File: config.mk
export PLATFORM = asap7
export DESIGN_NAME = alu_seq16
export DESIGN_NICKNAME = d
export VERILOG_FILES = /design/src/rtl/alu_seq_pkg.sv /design/src/rtl/alu8_slice.sv /design/src/rtl/alu_seq16.sv
export SDC_FILE = /design/constraint.sdc
export NUM_CORES = 1
export LEC_CHECK = 0
export BUFFER_PORTS_ARGS = -buffer_cell BUFx2_ASAP7_75t_R
export CORE_MARGIN = 1
export CORE_UTILIZATION = 40
export CORNER = BC
export DETAILED_ROUTE_END_ITERATION = 16
export GPL_TIMING_DRIVEN = 0
export HOLD_SLACK_MARGIN = 2.0
export PLACE_DENSITY = 0.61
export SLEW_MARGIN = 40
export SYNTH_ARGS = -nofsm -noshare
export SYNTH_HDL_FRONTEND = slang
export SYNTH_SLANG_ARGS = --single-unit
File: constraint.sdc
# times in ps, capacitances in fF
create_clock -name clk -period 500 [get_ports clk]
set_input_delay 100 -clock clk [delete_from_list [all_inputs] [get_ports clk]]
set_output_delay 100 -clock clk [all_outputs]
set_load 1 [all_outputs]
File: src/rtl/alu_seq_pkg.sv
// -----------------------------------------------------------------------------
// alu_seq_pkg
// Shared definitions for the byte-serial 16-bit ALU sequencer.
//   - FUNC_* : operation codes carried on in_func
//   - stateT : sequencer FSM states (IDLE -> LO -> HI -> DONE)
//   - isLegalFunc : tells whether a func code is implemented in this build
// Configuration macro: ALU_SEQ_SUB_EN
//   When defined, FUNC_SUB is a legal operation.
//   When undefined, FUNC_SUB is treated like any other unused code.
// -----------------------------------------------------------------------------
package alu_seq_pkg;

    localparam logic [2:0] FUNC_ADD = 3'b000;
    localparam logic [2:0] FUNC_AND = 3'b001;
    localparam logic [2:0] FUNC_OR  = 3'b010;
    localparam logic [2:0] FUNC_SUB = 3'b011;

    typedef enum logic [1:0] {
        IDLE = 2'b00,
        LO   = 2'b01,
        HI   = 2'b10,
        DONE = 2'b11
    } stateT;

    function automatic logic isLegalFunc(input logic [2:0] func);
        logic legal;
        legal = 1'b0;
        case (func)
            FUNC_ADD, FUNC_AND, FUNC_OR: legal = 1'b1;
`ifdef ALU_SEQ_SUB_EN
            FUNC_SUB: legal = 1'b1;
`else
            FUNC_SUB: legal = 1'b0;
`endif
            default: legal = 1'b0;
        endcase
        return legal;
    endfunction

endpackage

File: src/rtl/alu8_slice.sv
// -----------------------------------------------------------------------------
// alu8_slice
// Purely combinational 8-bit ALU slice shared by both byte passes.
// Ports:
//   a, b      : 8-bit operand bytes
//   carryIn   : carry into bit 0 (used by ADD only)
//   func      : FUNC_ADD / FUNC_AND / FUNC_OR; any other code yields 0
//   result    : 8-bit result byte
//   carryOut  : carry out of bit 7 (0 for the logical operations)
// Subtraction is built by the caller (inverted b, carry-in of 1).
// -----------------------------------------------------------------------------
module alu8_slice
    import alu_seq_pkg::*;
(
    input  logic [7:0] a,
    input  logic [7:0] b,
    input  logic       carryIn,
    input  logic [2:0] func,
    output logic [7:0] result,
    output logic       carryOut
);

    logic [8:0] sum;

    assign sum = {1'b0, a} + {1'b0, b} + {8'd0, carryIn};

    always_comb begin
        result   = 8'd0;
        carryOut = 1'b0;
        case (func)
            FUNC_ADD: begin
                result   = sum[7:0];
                carryOut = sum[8];
            end
            FUNC_AND: result = a & b;
            FUNC_OR:  result = a | b;
            default: begin
                result   = 8'd0;
                carryOut = 1'b0;
            end
        endcase
    end

endmodule

File: src/rtl/alu_seq16.sv
// -----------------------------------------------------------------------------
// alu_seq16
// 16-bit ALU evaluated as two 8-bit passes through one shared alu8_slice.
// A request is taken in IDLE, the low byte is computed in LO, the high byte
// in HI, and the result is presented in DONE until the consumer accepts it.
// Ports:
//   clk, rst_n            : clock, asynchronous active-low reset
//   in_valid / in_ready   : request handshake (ready only in IDLE)
//   in_a, in_b            : 16-bit operands
//   in_carry              : carry-in for ADD
//   in_func               : FUNC_* operation code
//   out_valid / out_ready : result handshake (valid only in DONE)
//   out_result            : 16-bit result
//   out_carry, out_zero, out_neg, out_err : flags
// Configuration macro: ALU_SEQ_SUB_EN enables func 011 (SUB = a + ~b + 1).
// -----------------------------------------------------------------------------
module alu_seq16
    import alu_seq_pkg::*;
(
    input  logic        clk,
    input  logic        rst_n,
    input  logic        in_valid,
    output logic        in_ready,
    input  logic [15:0] in_a,
    input  logic [15:0] in_b,
    input  logic        in_carry,
    input  logic [2:0]  in_func,
    output logic        out_valid,
    input  logic        out_ready,
    output logic [15:0] out_result,
    output logic        out_carry,
    output logic        out_zero,
    output logic        out_neg,
    output logic        out_err
);

    stateT       state;
    stateT       nextState;

    logic [15:0] opA;
    logic [15:0] opB;
    logic        opCarry;
    logic [2:0]  opFunc;
    logic [7:0]  resLo;
    logic        carryLo;

    logic [7:0]  sliceA;
    logic [7:0]  sliceB;
    logic        sliceCin;
    logic [2:0]  sliceFunc;
    logic [7:0]  sliceRes;
    logic        sliceCout;
    logic        isSub;
    logic        legal;
    logic [15:0] fullRes;

    assign legal   = isLegalFunc(opFunc);
    assign fullRes = {sliceRes, resLo};

`ifdef ALU_SEQ_SUB_EN
    assign isSub = (opFunc == FUNC_SUB);
`else
    assign isSub = 1'b0;
`endif

    // Handshake outputs come straight from the state so reset takes effect
    // without waiting for a clock edge.
    assign in_ready  = (state == IDLE);
    assign out_valid = (state == DONE);

    // Byte select and operand conditioning for the shared slice. SUB runs
    // through the adder with b inverted; its carry-in of 1 applies only to
    // the low byte, the high byte always chains the stored low carry.
    always_comb begin
        sliceA    = (state == HI) ? opA[15:8] : opA[7:0];
        sliceB    = (state == HI) ? opB[15:8] : opB[7:0];
        sliceFunc = opFunc;
        sliceCin  = 1'b0;
        if (isSub) begin
            sliceB    = ~sliceB;
            sliceFunc = FUNC_ADD;
        end
        if (state == HI) begin
            sliceCin = carryLo;
        end else if (isSub) begin
            sliceCin = 1'b1;
        end else if (opFunc == FUNC_ADD) begin
            sliceCin = opCarry;
        end
    end

    alu8_slice uSlice (
        .a        (sliceA),
        .b        (sliceB),
        .carryIn  (sliceCin),
        .func     (sliceFunc),
        .result   (sliceRes),
        .carryOut (sliceCout)
    );

    always_comb begin
        nextState = state;
        case (state)
            IDLE: if (in_valid) nextState = LO;
            LO:   nextState = HI;
            HI:   nextState = DONE;
            DONE: if (out_ready) nextState = IDLE;
            default: nextState = IDLE;
        endcase
    end

    always_ff @(posedge clk or negedge rst_n) begin
        if (!rst_n) begin
            state      <= IDLE;
            opA        <= 16'd0;
            opB        <= 16'd0;
            opCarry    <= 1'b0;
            opFunc     <= FUNC_ADD;
            resLo      <= 8'd0;
            carryLo    <= 1'b0;
            out_result <= 16'd0;
            out_carry  <= 1'b0;
            out_zero   <= 1'b0;
            out_neg    <= 1'b0;
            out_err    <= 1'b0;
        end else begin
            state <= nextState;
            case (state)
                // Request capture
                IDLE: begin
                    if (in_valid) begin
                        opA     <= in_a;
                        opB     <= in_b;
                        opCarry <= in_carry;
                        opFunc  <= in_func;
                    end
                end
                // Low byte pass
                LO: begin
                    resLo   <= sliceRes;
                    carryLo <= sliceCout;
                end
                // High byte pass; result and flags are registered here and
                // then held untouched until the next operation reaches HI.
                HI: begin
                    if (legal) begin
                        out_result <= fullRes;
                        out_carry  <= sliceCout;
                        out_zero   <= (fullRes == 16'd0);
                        out_neg    <= sliceRes[7];
                        out_err    <= 1'b0;
                    end else begin
                        out_result <= 16'd0;
                        out_carry  <= 1'b0;
                        out_zero   <= 1'b1;
                        out_neg    <= 1'b0;
                        out_err    <= 1'b1;
                    end
                end
                default: ;
            endcase
        end
    end

endmodule
* Word level (Yosys, flattened, before mapping) *
Cells that the tools add are included.
W data, S select, Z words.

storage, ports and cells
  memories kept = 0
  bits in read-only memories = 0
  register bits = 67
  output and inout port bits = 22
  logic and storage cells = 44
  input port bits = 40
  bits in latches = 0
  RAM bits = 0

operators by class
  shifts and indexed selects = 0
  reduce and logical (&&, ||, !) cells = 6
  divide/modulo/power cells = 0
  mux-type cells = 15
  add/sub/neg operators = 2
  eq/ne operators = 7
  bitwise logic cells = 2
  $mul = 0
  magnitude comparators = 0

operators by type and width
  kind                  number
  $pmux W8 S3           1
  $logic_not A16 Y1     1
  $mux W16              1
  $mux W8               2
  $add A8 B8 Y9         1
  $add A9 B1 Y9         1
  $and A8 B8 Y8         1
  $mux W1               8
  $or A8 B8 Y8          1
  $pmux W2 S4           1
  $eq A2 B2 Y1 const B  2
  $mux W2               2
  $reduce_and A2 Y1     2
  $eq A3 B1 Y1 const B  1
  $eq A3 B2 Y1 const B  1
  $logic_not A3 Y1      1
  $reduce_or A3 Y1      1
  $eq A2 B1 Y1 const B  1
  $logic_not A2 Y1      1
  $ne A2 B1 Y1 const B  1
  $ne A2 B2 Y1 const B  1

* Depth between registers and ports, before layout *
Gate-level depths: netlist (run 1).

  word-level depth = 7
  mapped depth = 17
  depth with buffers taken out = 14

* Cells and area by module *
Synthesis (run 1) repeated with hierarchy kept, for this count alone.

second synthesis, totals
  cells, all modules = 396
  area, all modules = 57.299 sq um

modules (own cells, without submodules)
  module      seq. area each (sq um)  cells each  area each (sq um)  instances
  alu_seq16   25.019                  272         45.198             1
  alu8_slice  0.000                   124         12.101             1

* Least setup slack after synthesis (run 1) *
Ideal clock, no wire load.

  path type = flip-flop to flip-flop
  start point = register state[0]
  end point = register out_zero
  cell stages (with the launch flop) = 16
  arrival = 363.4 ps
  period minus slack after synthesis = 378.3 ps
  setup time = 14.8 ps
  data required time = 485.2 ps
  setup slack = 121.7 ps
  buffers on the path = 2
  cells stage by stage = DFFASRHQNx1 BUFx2 AND2x2 BUFx2 OR3x1 OAI21x1 FAx1 INVx1 FAx1 OR3x1 AO21x1 XNOR2x2 AO21x1 NOR3x1 AND5x1 AO221x2

on the way
  cells in the longest elaborated chain, start to end = 7
  elaborated cells between the ends (all ways) = 11
  classes of those cells = add/sub: 2; eq/ne: 1; mux: 5; bitwise: 2; reduce/logical: 1

ends and longest elaborated chain
  what                               RTL line                          RTL
  from (decl)                        alu_seq16.sv:37                   stateT state;
  from (signal assigned)             alu_seq16.sv:127                  state <= nextState;
  $eq A2 B2 Y1 (*)                   -
  $mux W8, on equally long branches  alu_seq16.sv:75, alu_seq16.sv:76
  $add A8 B8 Y9                      alu8_slice.sv:25                  assign sum = {1'b0, a} + {1'b0, b} + {8'd0, carryIn};
  $add A9 B1 Y9                      alu8_slice.sv:25
  $pmux W8 S3                        alu8_slice.sv:30                  case (func)
  $logic_not A16 Y1                  alu_seq16.sv:149                  out_zero <= (fullRes == 16'd0);
  $mux W1                            alu_seq16.sv:146                  if (legal) begin
  to (signal assigned)               alu_seq16.sv:149
  to (decl)                          alu_seq16.sv:32                   output logic out_zero,

Mark *: on every way between the ends. The rest lies on a longest branch, timed or not.
A chain may end at the register's enable or synchronous reset.

* Final worst setup path (run 1) *
Ends and elaborated chain as after synthesis.

==> results of run 1 <==
==> layer usage <==
metal | global-route usage, % | wire [um] | vias to the layer above
M1 | - | - | 1644
M2 | 17.6 | 494 | 2360
M3 | 16.4 | 615 | 198
M4 | 2.78 | 95 | 42
M5 | 2.63 | 42 | 0
M6 | 0 | 0 | 0
M7 | 0 | 0 | -
==> metrics by stage <==
| stage | cells | hold slack (ps) | instance area, um^2 | setup slack, ps | total power, uW |
|---|---|---|---|---|---|
| 6_report | 650 | 38.1 | 70.7 | 82.4 | 1600 |
| 4_1_cts | 650 | 38.3 | 70.7 | 83.8 | 1600 |
| 5_1_grt | 650 | 38.9 | 70.7 | 68.8 | 1660 |
| 2_1_floorplan | 485 | 36.9 | 61.9 | 122 | 1310 |
| 3_3_place_gp | 634 | 37.9 | 68.9 | 89.4 | 1450 |
| 3_5_place_dp | 634 | 38.2 | 68.9 | 87.0 | 1460 |
==> path summary, 6_finish.rpt <==
path / start / to / slack (ps) / cells past startpoint
max: state[0] / out_zero / 82 / 15
min: out_result[5] / out_result[5] / 38 / 1
max reg2reg: state[0] / out_zero / 82 / 15
min reg2reg: out_result[5] / out_result[5] / 38 / 1
max in group asynchronous: rst_n / opA[4] / 376 / 1
min in group asynchronous: rst_n / out_result[6] / 69 / 1
==> synth_stat cells (all sizes together) <==
library cell,count
XOR2,2
TIEHI,1
AOI211,3
NOR3,1
XNOR2,11
AOI21,16
AOI22,1
AOI221,1
DFFASRHQN,66
NOR2,41
AO211,2
AO221,4
BUF,25
OAI21,18
OR2,9
NAND2,17
MAJ,3
OA211,5
NAND3,3
AND5,2
OR3,20
AND2,24
OR4,5
AND3,22
AO21,62
OA22,1
AND4,5
OA31,1
FA,2
OA21,14
INV,30
OR5,1
AO22,2
==> report_power, final <==
group          switching, uW  internal, uW
registers                107           338
clock network           78.0          71.2
logic                    498           506
==> layout make-up <==
class / instances / area, um^2
Tie cell: 66 / 2.89
Clock buffer: 11 / 1.33
Inverter: 30 / 1.36
Tap cell: 88 / 2.57
Buffer: 25 / 2.11
Clock inverter: 5 / 0.423
Sequential cell: 66 / 25.0
Timing Repair Buffer: 61 / 4.46
Fill cell: 815 / 73.0
Multi-Input combinational cell: 298 / 30.5
==> sequential cells by signal, summed over array words and instances, names as in the netlist <==
| signal | count |
|---|---|
| opCarry | 1 |
| state | 2 |
| out_zero | 1 |
| resLo | 8 |
| opB | 16 |
| carryLo | 1 |
| opFunc | 3 |
| out_carry | 1 |
| out_err | 1 |
| out_result | 16 |
| opA | 16 |
==> cell families (layout without fill, tap and decap cells) <==
group / Yosys count / in the layout
adders and majority gates: 5 / 5
and+or+nand+nor: 150 / 150
AOI/OAI and AO/OA: 130 / 130
DFF: 66 / 66
other: 1 / 66
xor gates and xnor gates: 13 / 13
buffers and inverters: 55 / 132
==> metrics.cfg, run 1 <==
[run_status]
status = finished clean

[grt]
grt_use_total_pct = 8.07
grt_pass1_vias = 4072
grt_max_degree = 67
grt-ovfl-total = 0
grt_pass1_wl_um = 1990

[route]
wl_per_cell_um = 1.92
drtIter0Drc = 83
via_per_inst = 6.53
drt-total-wl_um = 1250
vias = 4244
dr.pass1.iters = 3
drc = 0
ant_nets = 0

[min_path]
hp-class = reg2reg

[layout]
layout_commonest_cell = BUFx2
final_cell_mix = BUFx2, DFFASRHQNx1, TIEHIx1
diodes = 0
fin_nets = 599
final_util_pct = 49.2
area_growth_pct = 19.7
layout-drive-gt1-share_pct = 31.5

[place]
dpl.hpwl_um = 977
port_buffers = 61
place_congestion = 0.609

[worst_setup_path]
worstPathArrival_ps = 452
required_ps = 534
crit_chain = BUFx2 -> AND2x2 -> BUFx2 -> OR3x1 -> OAI21x1 -> FAx1 -> INVx1 -> FAx1 -> OR3x1 -> AO21x1 -> XNOR2x2 -> AO21x1 -> NOR3x1 -> AND5x1 -> AO221x2
endpoint_kind = register
critPathLaunchType = register
crit_slowest_cell = DFFASRHQNx1
critical_path_class = reg2reg
path_max_fanout = 10
path_buf_inv = 3
path_delay_family = simple AND/OR/NAND/NOR gates
slowest_delay_ps = 61

[clock_tree]
cts_tree = done
clk_path_buf_depth = 2
clkSlewWorstSetupHoldPaths_ps = 17
clock_latency_ps = 48
cts_max_level = 3
cts_buffers = 9
cts_resized = 0
hold_buffers = 0
cts.sinks = 66
clockRootBuffer = BUFx4
post_cts.repair.setup_buffers = 0

[logic_synthesis]
synth-simple-area-share_pct = 23.1
syn_inst = 420
synthAdderAreaFrac_pct = 1.36
yosys.cell_types.count = 37
syn_avg_cell_area_um2 = 0.141
syn_area_um2 = 59.0
synth-seq-area-share_pct = 42.4
synth_top_area_share_pct = 42.4
synth_warnings = 1
synth_comb_area_leader = compound AO/OA/AOI/OAI gates
synthXorXnorAreaFrac_pct = 3.53
ys_seq_elements = 66
synth_compound_area_share_pct = 23.7
yosysTopAreaCell = DFFASRHQNx1
synth_area_leaders = DFFASRHQNx1, AO21x1, NOR2x1

[pwr]
power_density_mw_per_mm2 = 22600
leakage_uw = 0.0352
peakVddDrop_mv = 3.97

[floorplan]
rows = 44
die-area_um2 = 200
die_w_um = 14.1
io-pin-count = 62
start_util_pct = 41.1
coreArea_um2 = 144
die_h_um = 14.1

[sta]
rsz0062_at_grt = false
setup_tns_ps = 0
fmaxAchievable_mhz = 2390
period_minus_slack_ps = 418
relSlewSlack_pct = 41.7
period_share_pct = 83.5
setup_viol = 0
hold_viol = 0
skew_ps = 3.22
worst_slew_pin_slew_ps = 187
final_max_slew_viol_count = 0

[run]
drv_cap = 0

No activity file was read; power rests on OpenSTA's default activity.
==> inputs of run 2 (changes only) <==
--- a/config.mk
+++ b/config.mk
@@ -5,6 +5,7 @@
 export SDC_FILE = /design/constraint.sdc
 export NUM_CORES = 1
 export LEC_CHECK = 0
+export ABC_AREA = 1
 export BUFFER_PORTS_ARGS = -buffer_cell BUFx2_ASAP7_75t_R
 export CORE_MARGIN = 1
 export CORE_UTILIZATION = 40
@@ -12,7 +13,7 @@
 export DETAILED_ROUTE_END_ITERATION = 16
 export GPL_TIMING_DRIVEN = 0
 export HOLD_SLACK_MARGIN = 2.0
-export PLACE_DENSITY = 0.61
+export PLACE_DENSITY = 0.63
 export SLEW_MARGIN = 40
 export SYNTH_ARGS = -nofsm -noshare
 export SYNTH_HDL_FRONTEND = slang
==> constraint.sdc (replaced) <==
# times in ps, capacitances in fF
create_clock -name clk -period 340 [get_ports clk]
set_input_delay 68 -clock clk [delete_from_list [all_inputs] [get_ports clk]]
set_output_delay 68 -clock clk [all_outputs]
set_load 1 [all_outputs]
==> metrics.cfg, run 2 <==
[clock_tree]
cts.sinks = 66  ; unchanged
clkSlewWorstSetupHoldPaths_ps = 17  ; about the same
cts_tree = done  ; unchanged
clockRootBuffer = BUFx4  ; unchanged
cts_max_level = 3  ; unchanged
hold_buffers = 0  ; unchanged
cts_buffers = 9  ; unchanged
clk_path_buf_depth = 2  ; unchanged
clock_latency_ps = 47  ; was 48 ps

[layout]
fillers = 808  ; was 815
diodes = 0  ; unchanged
fin_nets = 612  ; was 599
seqCellArea_um2 = 25.0  ; unchanged
area_growth_pct = 21.6  ; was 19.7%
top_regs = opA (16), opB (16), out_result (16)  ; unchanged
final_util_pct = 49.7  ; was 49.2%
layoutNonFillerInstCount = 663  ; was 650
layout_commonest_cell = BUFx2  ; unchanged
multiInputGateArea_um2 = 29.3  ; was 30.5 um^2
final_cell_mix = BUFx2, DFFASRHQNx1, TIEHIx1  ; unchanged
layout-drive-gt1-share_pct = 29.7  ; was 31.5%

[floorplan]
die_h_um = 14.1  ; about the same
start_util_pct = 40.9  ; was 41.1%
io-pin-count = 62  ; unchanged
coreArea_um2 = 143  ; was 144 um^2
die-area_um2 = 199  ; was 200 um^2
die_w_um = 14.1  ; about the same
rows = 44  ; unchanged

[logic_synthesis]
synth_area_leaders = DFFASRHQNx1, NOR2x1, NAND2x1  ; was DFFASRHQNx1, AO21x1, NOR2x1
ys_seq_elements = 66  ; unchanged
synth_ff_type = DFFASRHQNx1  ; unchanged
synth_warnings = 1  ; unchanged
synth_common_cells = DFFASRHQNx1, NOR2x1, INVx1  ; was DFFASRHQNx1, AO21x1, NOR2x1
synth-seq-area-share_pct = 42.8  ; was 42.4%
yosysTopAreaCell = DFFASRHQNx1  ; unchanged
yosys.cell_types.count = 31  ; was 37
synth.most_common_cell = DFFASRHQNx1  ; unchanged
syn_area_um2 = 58.5  ; was 59.0 um^2
syn_avg_cell_area_um2 = 0.137  ; was 0.141 um^2
async_flop_share_pct = 100  ; unchanged
syn_inst = 427  ; was 420
synth_top_area_share_pct = 42.8  ; was 42.4%

[sta]
period_minus_slack_ps = 329  ; was 418 ps
final_max_slew_viol_count = 0  ; unchanged
fmaxAchievable_mhz = 3040  ; was 2390 MHz
hold_viol = 0  ; unchanged
skew_ps = 3.43  ; was 3.22 ps
worst_slew_pin_slew_ps = 161  ; was 187 ps
period_share_pct = 96.8  ; was 83.5%
holdWs_ps = 33.5  ; was 38.1 ps
relSlewSlack_pct = 49.6  ; was 41.7%
setup_viol = 0  ; unchanged

[place]
dpl.cell_count = 641  ; was 634
dpl.hpwl_um = 865  ; was 977 um
port_buffers = 61  ; unchanged
place_congestion = 0.554  ; was 0.609

[run_status]
status = finished clean  ; unchanged

[grt]
grt_pass1_vias = 3965  ; was 4072
grt_use_total_pct = 7.38  ; was 8.07%
grt_pass1_wl_um = 1840  ; was 1990 um
grt_max_degree = 67  ; unchanged
grt-ovfl-total = 0  ; unchanged

[worst_setup_path]
rrSetupSlack_ps = 11  ; was 82 ps
endpoint_kind = register  ; unchanged
path_max_fanout = 10  ; unchanged
required_ps = 372  ; was 534 ps
critPathLaunchType = register  ; unchanged
critical_path_class = reg2reg  ; unchanged
worstPathArrival_ps = 361  ; was 452 ps

[route]
drc = 0  ; unchanged
drtIter0Drc = 58  ; was 83
vias = 3983  ; was 4244
m2_length_um = 424  ; was 494 um
route.m3.wl_um = 552  ; was 615 um
wl_per_cell_um = 1.66  ; was 1.92 um
drt-total-wl_um = 1100  ; was 1250 um
dr.pass1.iters = 3  ; unchanged
via_per_inst = 6.01  ; was 6.53
ant_nets = 0  ; unchanged
m4_length_um = 82  ; was 95 um

[min_path]
hp-class = in2reg  ; was reg2reg

[run]
drv_cap = 0  ; unchanged

## run 2: cell type report
type                            instances  share of cell area [%]
Tap cell                               88                    3.61
Sequential cell                        66                    35.2
Buffer                                 18                    2.42
Multi-Input combinational cell        287                    41.1
Tie cell                               66                    4.06
Clock buffer                           16                    2.83
Timing Repair Buffer                   68                    7.21
Inverter                               54                    3.59
## run 2: kinds of logic (layout without fill, tap and decap cells)
logic type	count (synthesis)	in the layout	synth area share, %
and+or+nand+nor	154	154	25.6
AOI/OAI and AO/OA	126	126	22.4
buffers and inverters	73	156	7.15
DFF	66	66	42.8
xor gates and xnor gates	5	5	1.37
adders and majority gates	2	2	0.698
other	1	66	0.0747
## run 2: timing repair
action                                  4_1_cts  5_1_grt
pin swaps                                     3        4
hold endpoints to repair                      0        0
cloned                                        0        0
setup buffers                                 5        2
endpoints found under the setup margin        7        4
gates resized for setup                       4        2
## run 2: path summary, 6_finish.rpt
kind | start | endpoint | cells past startpoint
max | state[1] | out_zero | 16
min | in_a[4] | opA[4] | 2
max reg2reg | state[1] | out_zero | 16
min reg2reg | out_err | out_err | 2
max in group asynchronous | rst_n | state[0] | 1
min in group asynchronous | rst_n | out_result[14] | 1
## run 2: worst max-delay path, cell delays in order (launching register included)
cell	delay [ps]
DFFASRHQNx1	44
BUFx3	19
INVx6	11
BUFx4f	21
AO21x1	14
OA21x2	19
INVx1	13
FAx1	26
INVx1	15
FAx1	27
NOR2x1	14
OAI21x1	16
OAI21x1	14
OR2x2	20
AOI21x1	13
NAND3x1	11
OAI21x1	10
## run 2: routing by layer
layer  part of all wire (%)  vias up  GRT usage, %
M4                      7.4       40          2.63
M7                        0        -             0
M6                        0        0             0
M5                      3.7        0          2.96
M3                       50      150          14.7
M1                        -     1593             -
M2                       39     2200          15.8
## run 2: metrics by stage
step | TNS (ps) | setup slack [ps] | instance area (um^2)
finish | 0 | 11.0 | 71.2
global route | -1.12 | -1.12 | 71.2
CTS | 0 | 1.31 | 70.9
detailed placement | -68.7 | -20.2 | 68.4
global placement | -57.8 | -17.6 | 68.4
floorplan | 0 | 11.1 | 61.4
Power of run 2 is not shown: default switching activity piles up to over one toggle a cycle in this logic, so the estimate is an artifact.
